`src/rtl/seg7_scan_if.sv`:
```
// Bundle between the display data source and the 8-digit 7-segment scanner.
// Signal names keep the scanner's _i/_o port naming.
interface seg7_scan_if;
  logic        scan_clk_i;
  logic [31:0] data_i;
  logic [7:0]  dp_i;
  logic [7:0]  en_i;
  logic        load_i;
  logic [7:0]  an_o;
  logic [6:0]  seg_o;
  logic        dp_o;
  logic [2:0]  digit_idx_o;

  modport master (
    output scan_clk_i, data_i, dp_i, en_i, load_i,
    input  an_o, seg_o, dp_o, digit_idx_o
  );

  modport slave (
    input  scan_clk_i, data_i, dp_i, en_i, load_i,
    output an_o, seg_o, dp_o, digit_idx_o
  );
endinterface

```
`src/rtl/seg7_scan_ctrl.sv`:
```
// 8-digit multiplexed 7-segment scanner with anti-ghost blanking
// and frame-synchronous (tear-free) shadow commit.
module seg7_scan_ctrl #(
  parameter int unsigned BLANK_CYC = 4
) (
  input  logic       clk_i,
  input  logic       rst_i,
  seg7_scan_if.slave bus
);

  typedef enum logic {
    BLANK = 1'b0,
    DRIVE = 1'b1
  } state_e;

  localparam logic [7:0] BCNT_INIT = 8'(BLANK_CYC - 1);

  function automatic logic [6:0] hex7(input logic [3:0] n);
    logic [6:0] p;
    unique case (n)
      4'h0: p = 7'h3F;
      4'h1: p = 7'h06;
      4'h2: p = 7'h5B;
      4'h3: p = 7'h4F;
      4'h4: p = 7'h66;
      4'h5: p = 7'h6D;
      4'h6: p = 7'h7D;
      4'h7: p = 7'h07;
      4'h8: p = 7'h7F;
      4'h9: p = 7'h6F;
      4'hA: p = 7'h77;
      4'hB: p = 7'h7C;
      4'hC: p = 7'h39;
      4'hD: p = 7'h5E;
      4'hE: p = 7'h79;
      4'hF: p = 7'h71;
    endcase
    return p;
  endfunction

  logic [2:0]  s_q;
  state_e      state_q, state_d;
  logic [7:0]  bcnt_q, bcnt_d;
  logic [2:0]  idx_q, idx_d;
  logic [31:0] sh_data_q, act_data_q;
  logic [7:0]  sh_dp_q, act_dp_q;
  logic [7:0]  sh_en_q, act_en_q;
  logic        pend_q;
  logic [7:0]  an_q, an_d;
  logic [6:0]  seg_q, seg_d;
  logic        dpo_q, dpo_d;
  logic [2:0]  didx_q;
  logic        step;
  logic        wrap;
  logic [3:0]  nib;

  assign step = s_q[1] & ~s_q[2];
  assign wrap = step & (idx_q == 3'd7);
  assign nib  = act_data_q[{idx_q, 2'b00} +: 4];

  always_ff @(posedge clk_i or negedge rst_i) begin
    if (!rst_i) begin
      s_q     <= '0;
      state_q <= BLANK;
      bcnt_q  <= BCNT_INIT;
      idx_q   <= '0;
    end else begin
      s_q     <= {s_q[1:0], bus.scan_clk_i};
      state_q <= state_d;
      bcnt_q  <= bcnt_d;
      idx_q   <= idx_d;
    end
  end

  // A step always wins, so a step inside BLANK restarts the interval
  always_comb begin
    state_d = state_q;
    bcnt_d  = bcnt_q;
    idx_d   = idx_q;
    if (step) begin
      idx_d   = idx_q + 3'd1;
      state_d = BLANK;
      bcnt_d  = BCNT_INIT;
    end else if (state_q == BLANK) begin
      if (bcnt_q == 8'd0) state_d = DRIVE;
      else                bcnt_d  = bcnt_q - 8'd1;
    end
  end

  always_comb begin
    an_d  = 8'hFF;
    seg_d = 7'h7F;
    dpo_d = 1'b1;
    if (state_q == DRIVE) begin
      an_d  = ~({7'b0, act_en_q[idx_q]} << idx_q);
      seg_d = ~hex7(nib);
      dpo_d = ~(act_en_q[idx_q] & act_dp_q[idx_q]);
    end
  end

  always_ff @(posedge clk_i or negedge rst_i) begin
    if (!rst_i) begin
      an_q   <= 8'hFF;
      seg_q  <= 7'h7F;
      dpo_q  <= 1'b1;
      didx_q <= '0;
    end else begin
      an_q   <= an_d;
      seg_q  <= seg_d;
      dpo_q  <= dpo_d;
      didx_q <= idx_q;
    end
  end

  // Commit reads the old shadow, so a load on the wrap cycle waits a frame
  always_ff @(posedge clk_i or negedge rst_i) begin
    if (!rst_i) begin
      sh_data_q  <= '0;
      sh_dp_q    <= '0;
      sh_en_q    <= '0;
      pend_q     <= 1'b0;
      act_data_q <= '0;
      act_dp_q   <= '0;
      act_en_q   <= '0;
    end else begin
      if (bus.load_i) begin
        sh_data_q <= bus.data_i;
        sh_dp_q   <= bus.dp_i;
        sh_en_q   <= bus.en_i;
      end
      if (wrap && pend_q) begin
        act_data_q <= sh_data_q;
        act_dp_q   <= sh_dp_q;
        act_en_q   <= sh_en_q;
      end
      if (bus.load_i)  pend_q <= 1'b1;
      else if (wrap)   pend_q <= 1'b0;
    end
  end

  assign bus.an_o        = an_q;
  assign bus.seg_o       = seg_q;
  assign bus.dp_o        = dpo_q;
  assign bus.digit_idx_o = didx_q;

endmodule

```
`src/flat_wrapper.sv`:
```
// flat-port wrapper written by rule: the top's interface ports become plain ports
module seg7_scan_ctrl_flat 
#(
  parameter int unsigned BLANK_CYC = 4
)
  (clk_i, rst_i, bus_scan_clk_i, bus_data_i, bus_dp_i, bus_en_i, bus_load_i, bus_an_o, bus_seg_o, bus_dp_o, bus_digit_idx_o);
  seg7_scan_if bus_i ();
  input  logic clk_i;
  input  logic rst_i;
  input wire logic [$bits(bus_i.scan_clk_i)-1:0] bus_scan_clk_i;
  input wire logic [$bits(bus_i.data_i)-1:0] bus_data_i;
  input wire logic [$bits(bus_i.dp_i)-1:0] bus_dp_i;
  input wire logic [$bits(bus_i.en_i)-1:0] bus_en_i;
  input wire logic [$bits(bus_i.load_i)-1:0] bus_load_i;
  output wire logic [$bits(bus_i.an_o)-1:0] bus_an_o;
  output wire logic [$bits(bus_i.seg_o)-1:0] bus_seg_o;
  output wire logic [$bits(bus_i.dp_o)-1:0] bus_dp_o;
  output wire logic [$bits(bus_i.digit_idx_o)-1:0] bus_digit_idx_o;
  assign bus_i.scan_clk_i = bus_scan_clk_i;
  assign bus_i.data_i = bus_data_i;
  assign bus_i.dp_i = bus_dp_i;
  assign bus_i.en_i = bus_en_i;
  assign bus_i.load_i = bus_load_i;
  assign bus_an_o = bus_i.an_o;
  assign bus_seg_o = bus_i.seg_o;
  assign bus_dp_o = bus_i.dp_o;
  assign bus_digit_idx_o = bus_i.digit_idx_o;
  seg7_scan_ctrl #(.BLANK_CYC(BLANK_CYC)) u_core (.clk_i(clk_i), .rst_i(rst_i), .bus(bus_i));
endmodule
```
`config.mk`:
```
export PLATFORM = ihp-sg13g2
export DESIGN_NAME = seg7_scan_ctrl_flat
export DESIGN_NICKNAME = d
export VERILOG_FILES = /design/src/rtl/seg7_scan_if.sv /design/src/rtl/seg7_scan_ctrl.sv /design/src/flat_wrapper.sv
export SDC_FILE = /design/constraint.sdc
export NUM_CORES = 1
export LEC_CHECK = 0
export ABC_AREA = 1
export BUFFER_PORTS_ARGS = -buffer_cell sg13g2_buf_2
export CORE_MARGIN = 30
export CORE_UTILIZATION = 58
export CTS_CLUSTER_SIZE = 6
export DETAILED_ROUTE_END_ITERATION = 8
export GPL_ROUTABILITY_DRIVEN = 1
export HOLD_SLACK_MARGIN = 0.1
export PLACE_DENSITY = 0.82
export SETUP_SLACK_MARGIN = 0.15
export SYNTH_ARGS = -nofsm -noshare
export SYNTH_HDL_FRONTEND = slang
export SYNTH_SLANG_ARGS = --single-unit
```
`constraint.sdc`:
```
create_clock -name clk_i -period 1.4 [get_ports clk_i]
set_input_delay 0.14 -clock clk_i [delete_from_list [all_inputs] [get_ports clk_i]]
set_output_delay 0.14 -clock clk_i [all_outputs]
set_load 0.1 [all_outputs]
```
==> results of run 1 <==
kinds of logic after synthesis:
group,count (synthesis),synth area share
buf+inv,117,0.0848
simple gates,250,0.191
xor+xnor,6,0.00822
flops,131,0.606
compound gates,126,0.111
stage by stage:
stage                     hold WS (ns)   util
after global routing             0.116  0.765
after CTS                        0.102  0.749
final                            0.121  0.765
after detailed placement         0.194  0.637
after global placement           0.191  0.637
after floorplan                  0.172      -
state kept, by name, indices dropped and copies added (netlist names):
name,flops
u_core.act_dp_q,8
u_core.act_en_q,8
u_core.bus.seg_o,7
u_core.sh_en_q,8
u_core.bus.an_o,8
u_core.sh_dp_q,8
u_core.s_q,3
u_core.bus.dp_o,1
u_core.pend_q,1
u_core.bcnt_q,8
u_core.state_q,1
u_core.bus.digit_idx_o,3
u_core.sh_data_q,32
u_core.idx_q,3
u_core.act_data_q,32
power groups by stage:
| stage | Clock [W] | Combinational, W | Sequential, W |
|---|---|---|---|
| 2_1_floorplan | 0 | 0.00225 | 0.00665 |
| 3_3_place_gp | 0 | 0.00279 | 0.00662 |
| 3_5_place_dp | 0 | 0.00291 | 0.00664 |
| 4_1_cts | 0.00276 | 0.00313 | 0.00660 |
| 5_1_grt | 0.00295 | 0.00390 | 0.00666 |
| 6_report | 0.00275 | 0.00361 | 0.00661 |
timing repair:
action / 4_1_cts / 5_1_grt
pin swaps: 3 / 12
resized for setup: 4 / 26
hold buffers: 65 / 0
setup endpoints to repair: 57 / 58
hold endpoints to repair: 51 / 0
setup buffers: 6 / 19
tightest hold or removal path, cell delays in order:
cell and delay, ns:
buf_2 0.12, buf_1 0.15, nand2_1 0.06, o21ai_1 0.04
metal layers:
| layer | part of all wire | vias up |
|---|---|---|
| Metal5 | 0.0011 | - |
| Metal4 | 0.061 | 7 |
| Metal3 | 0.40 | 246 |
| Metal2 | 0.54 | 2331 |
| Metal1 | - | 2605 |
how the worst max path moves through the flow:
stage	slack, ns	cells after the start	end	start
after floorplan	0.28	13	u_core.bus.seg_o[3]	u_core.idx_q[0]
after global placement	0.16	10	u_core.bus.seg_o[3]	u_core.idx_q[0]
after detailed placement	0.08	11	u_core.bus.seg_o[0]	u_core.idx_q[1]
after CTS	0.15	11	u_core.bus.seg_o[3]	u_core.idx_q[0]
after global routing	0.02	12	u_core.bus.seg_o[0]	u_core.idx_q[1]
final	0.08	13	u_core.bus.seg_o[3]	u_core.idx_q[1]
final cells by class:
type	count	area [sq um]
Clock buffer	49	856
Clock inverter	3	16.3
Timing Repair Buffer	228	2460
Multi-Input combinational cell	382	3370
Inverter	87	513
Fill cell	677	4200
Sequential cell	131	6420
layout by cell type (no fill, tap or decap), drive strengths merged:
cell type,count
nand3,25
nand2,163
dfrbpq,131
a22oi,4
nor2b,22
dlygate4sd3,65
nor2,24
buf,212
inv,90
o21ai,104
nand2b,2
a21oi,16
nor3,13
a221oi,2
nand4,1
xnor2,6
==> metrics.yaml, run 1 <==
run_status: "finished with violations"
violations: "fanout limit"
path_max_fanout: 8
min_period_ns: 1.32
power.density_nw_per_um2: 951
synth_commonest_cells: "nand2_1, dfrbpq_1, o21ai_1"
rsz0062_at_grt: "yes"
r2r_end: "u_core.bus.seg_o[3]"
clockRootBuffer: "buf_4"
holdPathEnd: "u_core.sh_data_q[3]"
holdPathStages: 4
drv_slew: 0
viasPerCell: 5.90
gr-usage-metal2: 0.193
avgSynthCellArea_sq_um: 16.8
ant_nets: 0
cpMostUsedCell: "nand2_2"
fin_crit_sh: 0.944
synth-main-ff-cell: "dfrbpq_1"
grt_usage: 0.0732
synth_top_area_frac: 0.606
drv_cap: 0
start_util: 0.594
ys_types: 27
path_clk_slew_ns: 0.04
grt_pass1_vias: 4890
placed_area_sq_um: 11400
crit_family: "simple AND/OR/NAND/NOR gates"
r2r-start: "u_core.idx_q[1]"
finalSetupTns_ns: 0
gr-total-overflow: 0
synth.net_count: 682
antenna_cells: 0
power.share.sequential: 0.510
cts_tree: "built"
ys_ff_latch: 131
crit_type: "register to register"
slowest_stage: "dfrbpq_2"
route.metal3.wl_mm: 8.85
cp_cell_sequence: "buf_1 -> nand2_2 -> buf_1 -> nor2b_1 -> a21oi_2 -> nand2_1 -> nand2_2 -> buf_8 -> inv_4 -> nand3_1 -> nand2_2 -> nor2b_1 -> nor2_1"
combPwrFrac: 0.278
ff2ff_path_depth: 13
well_tap_count: 0
power_w: 0.0130
io_buffers: 70
firstDrtPassIters: 5
cts.sinks: 131
finalClockSkew_ns: 0.00922
wl_mm: 22.1
grt_max_degree: 17
p_leak_nw: 381
die_h_microns: 195
cp-end-kind: "register"
internal_power_w: 0.00927
cts_buffers: 49
finalSetupViolations: 0
insertion_delay_ns: 0.43
metal3_usage: 0.108
r2r_slack_ns: 0.08
path_buf_inv: 4
die_w_microns: 195
placed_cells: 738
dr_total_vias: 5189
final_cells: 880
timing.fmax_ghz: 0.757
synthTopCellsByArea: "dfrbpq_1, nand2_1, o21ai_1, inv_1, nand3_1"
dp_hpwl_mm: 14.5
drt-metal2-wl_mm: 11.9
slew_headroom: 0.898
worstHoldStart: "bus_load_i"
place_congestion: 0.511
drc: 0
grt_pass1_wl_mm: 32.8
max_stage_delay_ns: 0.23
drv_fanout: 1
synthMostInstantiatedCell: "nand2_1"
pin_count: 71
design_area_sq_um: 13600
busiest_layer: "Metal2"
dr_wl_metal4_mm: 1.35
fin_ws_ns: 0.0787
drive_gt1_frac: 0.223
peakVddDrop_mv: 17.3
cp.required_ns: 1.70
clock_path_buffers: 3
yosysTopAreaCell: "dfrbpq_1"
startpoint_type: "register"
grtUsagemetal4: 0.00240
drt-initial-drc-count: 356
wl_per_cell_microns: 25.1
num-nets-final: 931
yosysSeqAreaShare: 0.606
dieArea_sq_um: 38100
grt_antenna_before_repair: 0
hold_viol: 0
synthToLayoutAreaGrowth_pct: 28.8
place_ws_ns: 0.0766
rows: 35
clkPwrFrac: 0.212
worstMarginPinSlew_ns: 0.256
yosysWarnings: 1
htreeDepth: 5
syn_area_sq_um: 10600
synthCells: 630
p_switching_w: 0.00370
core-area_sq_um: 17800
p_sw_frac: 0.286
crit_arrival_ns: 1.62
holdCritPathClass: "primary input to register"
No activity file was read; power rests on OpenSTA's default activity.
==> run 2: changes to the inputs <==
--- a/config.mk
+++ b/config.mk
@@ -5,10 +5,10 @@
 export SDC_FILE = /design/constraint.sdc
 export NUM_CORES = 1
 export LEC_CHECK = 0
-export ABC_AREA = 1
+export ABC_AREA = 0
 export BUFFER_PORTS_ARGS = -buffer_cell sg13g2_buf_2
 export CORE_MARGIN = 30
-export CORE_UTILIZATION = 58
+export CORE_UTILIZATION = 57
 export CTS_CLUSTER_SIZE = 6
 export DETAILED_ROUTE_END_ITERATION = 8
 export GPL_ROUTABILITY_DRIVEN = 1
==> metrics.yaml, run 2 <==
synthCells: 397
cts.sinks: 131
peakVddDrop_mv: 21.3
gr-total-overflow: 0
ys_types: 36
finalSetupViolations: 0
rsz0062_at_grt: "yes"
clock_path_buffers: 3
insertion_delay_ns: 0.44
synthToLayoutAreaGrowth_pct: 29.3
antenna_cells: 0
drt-initial-drc-count: 223
holdPathEnd: "u_core.sh_data_q[6]"
pin_count: 71
drc: 0
yosysTopAreaCell: "dfrbpq_1"
viasPerCell: 6.17
yosysSeqAreaShare: 0.637
fin_crit_sh: 0.917
yosysWarnings: 1
path_clk_slew_ns: 0.05
io_buffers: 70
synth-main-ff-cell: "dfrbpq_1"
dieArea_sq_um: 37200
startpoint_type: "register"
cp-end-kind: "register"
core-area_sq_um: 17500
htreeDepth: 5
ys_ff_latch: 131
min_period_ns: 1.28
num-nets-final: 686
drv_slew: 0
layout_common_cells: "dfrbpq_1, mux2_1, buf_2, dlygate4sd3_1, buf_1"
run_status: "finished with violations"
finalSetupTns_ns: 0
worstMarginPinSlew_ns: 0.257
drv_fanout: 1
grt_pass1_wl_mm: 28.3
grt_usage: 0.0675
synthTopCellsByArea: "dfrbpq_1, mux2_1, mux4_1, nor2_1, nand2_1"
clockRootBuffer: "buf_4"
well_tap_count: 0
grt_max_degree: 17
start_util: 0.575
p_leak_nw: 408
holdPathStages: 3
cts_tree: "built"
finalClockSkew_ns: 0.0143
wl_per_cell_microns: 30.2
hold_viol: 0
drive_gt1_frac: 0.276
drv_cap: 0
die_h_microns: 193
synthMostInstantiatedCell: "dfrbpq_1"
grt_pass1_vias: 4077
die_w_microns: 193
ff2ff_path_depth: 9
synth.net_count: 449
timing.fmax_ghz: 0.779
holdCritPathClass: "primary input to register"
crit_arrival_ns: 1.58
power.density_nw_per_um2: 1020
violations: "fanout limit"
crit_type: "register to register"
r2r_end: "u_core.bus.seg_o[5]"
hold-worst-slack_ns: 0.142
avgSynthCellArea_sq_um: 25.4
wl_mm: 19.2
top_regs: "u_core.act_data_q: 32 flops, u_core.sh_data_q: 32 flops"
cp.required_ns: 1.69
worstHoldStart: "bus_load_i"
synth_top_area_frac: 0.637
firstDrtPassIters: 4
dp_hpwl_mm: 12.7
synth_commonest_cells: "dfrbpq_1, mux2_1, inv_1"
rows: 35
r2r_slack_ns: 0.12
path_max_fanout: 7
slew_headroom: 0.897
ant_nets: 0
dr_total_vias: 3920
place_congestion: 0.502
syn_area_sq_um: 10100
r2r-start: "u_core.idx_q[0]"
grt_antenna_before_repair: 0
cts_buffers: 49
layout_commonest_cell: "dfrbpq_1"
==> run 2: changes by cell type after synthesis, moves of 6 or more <==
cell	change
nor3_1	-6
a21oi_1	-7
nand2_1	-136
nor2b_1	-18
nand2_2	-10
nor2_2	-8
mux2_1	+100
mux4_1	+6
nand3_1	-16
o21ai_1	-92
inv_1	-60
==> run 2: worst max path at each step <==
stage,startpoint,to,slack [ns],cells past startpoint
floorplan,u_core.idx_q[0],u_core.bus.seg_o[0],0.20,7
global placement,u_core.idx_q[2],u_core.bus.seg_o[1],0.08,7
detailed placement,u_core.idx_q[0],u_core.bus.seg_o[5],0.03,9
CTS,u_core.idx_q[0],u_core.bus.seg_o[5],0.15,9
global route,u_core.idx_q[0],u_core.bus.seg_o[5],0.04,9
finish,u_core.idx_q[0],u_core.bus.seg_o[5],0.12,9
==> run 2: what timing repair did <==
item / in CTS / in global routing
hold buffers: 59 / 0
endpoints found under the hold margin: 52 / 0
resized for setup: 9 / 21
pin swaps: 4 / 16
setup endpoints to repair: 52 / 55
setup buffers: 8 / 14
==> run 2: report_power, final <==
part	internal, W	switching [W]
clock	0.00170	0.00108
combinational	0.00177	0.00181
sequential	0.00643	0.000465
total	0.00990	0.00336
==> run 2: cells by family (layout without fill, tap and decap cells) <==
group                  count (synthesis)  after routing  synth area share
AO/OA/AOI/OAI                         26             26            0.0268
XOR/XNOR                               7              7            0.0101
buffers and inverters                 42            280            0.0414
flip-flops                           131            131             0.637
multiplexers                         106            106             0.203
AND/OR/NAND/NOR                       85             85            0.0818
==> run 2: routing by layer <==
layer   track usage  vias up  routed length (microns)
Metal1            -     1974                        -
Metal2        0.179     1824                    10900
Metal3       0.0980      122                     7600
Metal4      0.00290        0                      719
Metal5            0        -                        0
==> run 2: cell type report <==
| cell class | instances | area, sq um |
|---|---|---|
| inverter | 19 | 105 |
| timing repair buffer | 209 | 2350 |
| clock inverter | 3 | 16.3 |
| multi-input combinational | 224 | 3280 |
| sequential | 131 | 6420 |
| clock buffer | 49 | 856 |
| fill | 631 | 4500 |
==> run 2: per-stage QoR <==
| stage | worst slack [ns] | cell area [sq um] | util | power [W] | instances |
|---|---|---|---|---|---|
| after detailed placement | 0.0260 | 10900 | 0.621 | 0.00984 | 502 |
| after floorplan | 0.202 | 10100 | - | 0.00922 | 397 |
| after CTS | 0.149 | 12800 | 0.731 | 0.0128 | 621 |
| after global placement | 0.0805 | 10900 | 0.621 | 0.00968 | 502 |
| after global routing | 0.0355 | 13000 | 0.743 | 0.0137 | 635 |
| final | 0.116 | 13000 | 0.743 | 0.0133 | 635 |
==> run 2: critical path: stages, from the launching register on <==
cell and delay (ns):
dfrbpq_2 0.22, buf_8 0.10, nand2b_2 0.10, nand4_1 0.05, nand3b_1 0.16, nor2_2 0.14, buf_2 0.12, and2_2 0.11
o21ai_1 0.07, a21oi_1 0.08
==> run 3: changes to the inputs <==
--- a/config.mk
+++ b/config.mk
@@ -8,12 +8,12 @@
 export ABC_AREA = 0
 export BUFFER_PORTS_ARGS = -buffer_cell sg13g2_buf_2
 export CORE_MARGIN = 30
-export CORE_UTILIZATION = 57
+export CORE_UTILIZATION = 45
 export CTS_CLUSTER_SIZE = 6
 export DETAILED_ROUTE_END_ITERATION = 8
 export GPL_ROUTABILITY_DRIVEN = 1
 export HOLD_SLACK_MARGIN = 0.1
-export PLACE_DENSITY = 0.82
+export PLACE_DENSITY = 0.66
 export SETUP_SLACK_MARGIN = 0.15
 export SYNTH_ARGS = -nofsm -noshare
 export SYNTH_HDL_FRONTEND = slang
==> metrics.yaml, run 3 (synthesis gave the netlist of run 2 again) <==
run_status: "finished with violations"
violations: "fanout limit"
min_period_ns: 1.26
well_tap_count: 0
drv_slew: 0
layout_commonest_cell: "dfrbpq_1"
place_congestion: 0.517
place_ws_ns: 0.0391
startpoint_type: "register"
dr_wl_metal4_microns: 236
grt_antenna_before_repair: 0
crit_type: "register to register"
grt_pass1_vias: 4184
start_util: 0.458
worstMarginPinSlew_ns: 0.227
finalSetupViolations: 0
hold_viol: 0
cp-end-kind: "register"
fin_crit_sh: 0.902
placed_area_sq_um: 10900
finalClockSkew_ns: 0.0138
slew_headroom: 0.910
core-area_sq_um: 22000
synthToLayoutAreaGrowth_pct: 35.8
cp_cell_sequence: "buf_8 -> mux4_1 -> nor2b_1 -> a21oi_2 -> or2_1 -> nand2_2 -> a221oi_1"
slowest_stage: "dfrbpq_2"
drive_gt1_frac: 0.257
fillCellCount: 1037
rsz0062_at_grt: "yes"
rows: 39
antenna_cells: 0
dieArea_sq_um: 43900
design_area_sq_um: 13700
gr-total-overflow: 0
die_w_microns: 210
htreeDepth: 5
max_stage_delay_ns: 0.22
fin_ws_ns: 0.137
path_buf_inv: 1
pin_count: 71
path_clk_slew_ns: 0.02
drt-metal2-wl_mm: 9.81
grt_max_degree: 17
cts_tree: "built"
wl_per_cell_microns: 27.5
ant_nets: 0
drc: 0
top_regs: "u_core.act_data_q: 32 flops, u_core.sh_data_q: 32 flops"
io_buffers: 70
path_max_fanout: 6
clockRootBuffer: "buf_8"
firstDrtPassIters: 4
timing.fmax_ghz: 0.791
cp.required_ns: 1.60
crit_arrival_ns: 1.47
dp_hpwl_mm: 12.7
num-nets-final: 696
grt_usage: 0.0544
cts.sinks: 131
finalSetupTns_ns: 0
dr_total_vias: 3722
insertion_delay_ns: 0.37
grt_pass1_wl_mm: 27.8
drv_fanout: 1
cts_buffers: 49
drt-initial-drc-count: 113
drv_cap: 0
wl_mm: 17.8
crit_family: "compound AO/OA/AOI/OAI gates"
layout_common_cells: "dfrbpq_1, mux2_1, buf_2, buf_1, dlygate4sd3_1"
die_h_microns: 210
viasPerCell: 5.77
peakVddDrop_mv: 17.9
clock_path_buffers: 3
p_leak_nw: 647
power.density_nw_per_um2: 1110
route.metal3.wl_mm: 7.70
holdCritPathClass: "register to register"
## run 3: final timing paths
path,from,to,slack (ns),cells after the start
worst min-delay path,u_core.s_q[0],u_core.s_q[1],0.19,0
max in group asynchronous,rst_i,u_core.act_data_q[6],0.51,4
worst max register to register,u_core.idx_q[0],u_core.bus.seg_o[1],0.14,7
worst min register to register,u_core.s_q[0],u_core.s_q[1],0.19,0
min in group asynchronous,rst_i,u_core.sh_data_q[7],0.37,2
worst max-delay path,u_core.idx_q[0],u_core.bus.seg_o[1],0.14,7
## run 3: layout make-up
type / count / area [sq um] / share of cell area
repair buffers: 219 / 2370 / 0.173
clock inverters: 3 / 16.3 / 0.00119
clock buffers: 49 / 1500 / 0.110
multi-input cells: 224 / 3270 / 0.239
inverters: 19 / 105 / 0.00769
flip-flops and latches: 131 / 6420 / 0.470
## run 3: metrics by stage
step                      total power, W  hold WS (ns)  utilization  std cells
after floorplan                  0.00922         0.172            -        397
after global placement           0.00972         0.187        0.494        504
after detailed placement         0.00982         0.188        0.494        504
after CTS                         0.0150         0.193        0.611        621
after global routing              0.0158         0.193        0.622        645
final                             0.0152         0.191        0.622        645
## run 3: layer usage
layer   share of wire  track usage
Metal5              0            0
Metal4          0.013     0.000688
Metal3           0.43       0.0891
Metal2           0.55        0.132
## run 3: repair_timing
action,in CTS,in global routing
setup endpoints to repair,49,55
resized for setup,19,12
endpoints found under the hold margin,50,0
pin swaps,5,17
setup buffers,11,24
hold buffers,54,0
## run 3: report_power, final
part	total (W)	internal [W]	switching, W
sequential	0.00687	0.00644	0.000427
combinational	0.00359	0.00184	0.00175
clock	0.00470	0.00338	0.00132
total	0.0152	0.0117	0.00349
## run 3: worst reg2reg max path, stage by stage (launching register included)
cell and delay, ns:
dfrbpq_2 0.22, buf_8 0.10, mux4_1 0.21, nor2b_1 0.08
a21oi_2 0.13, or2_1 0.15, nand2_2 0.06, a221oi_1 0.16
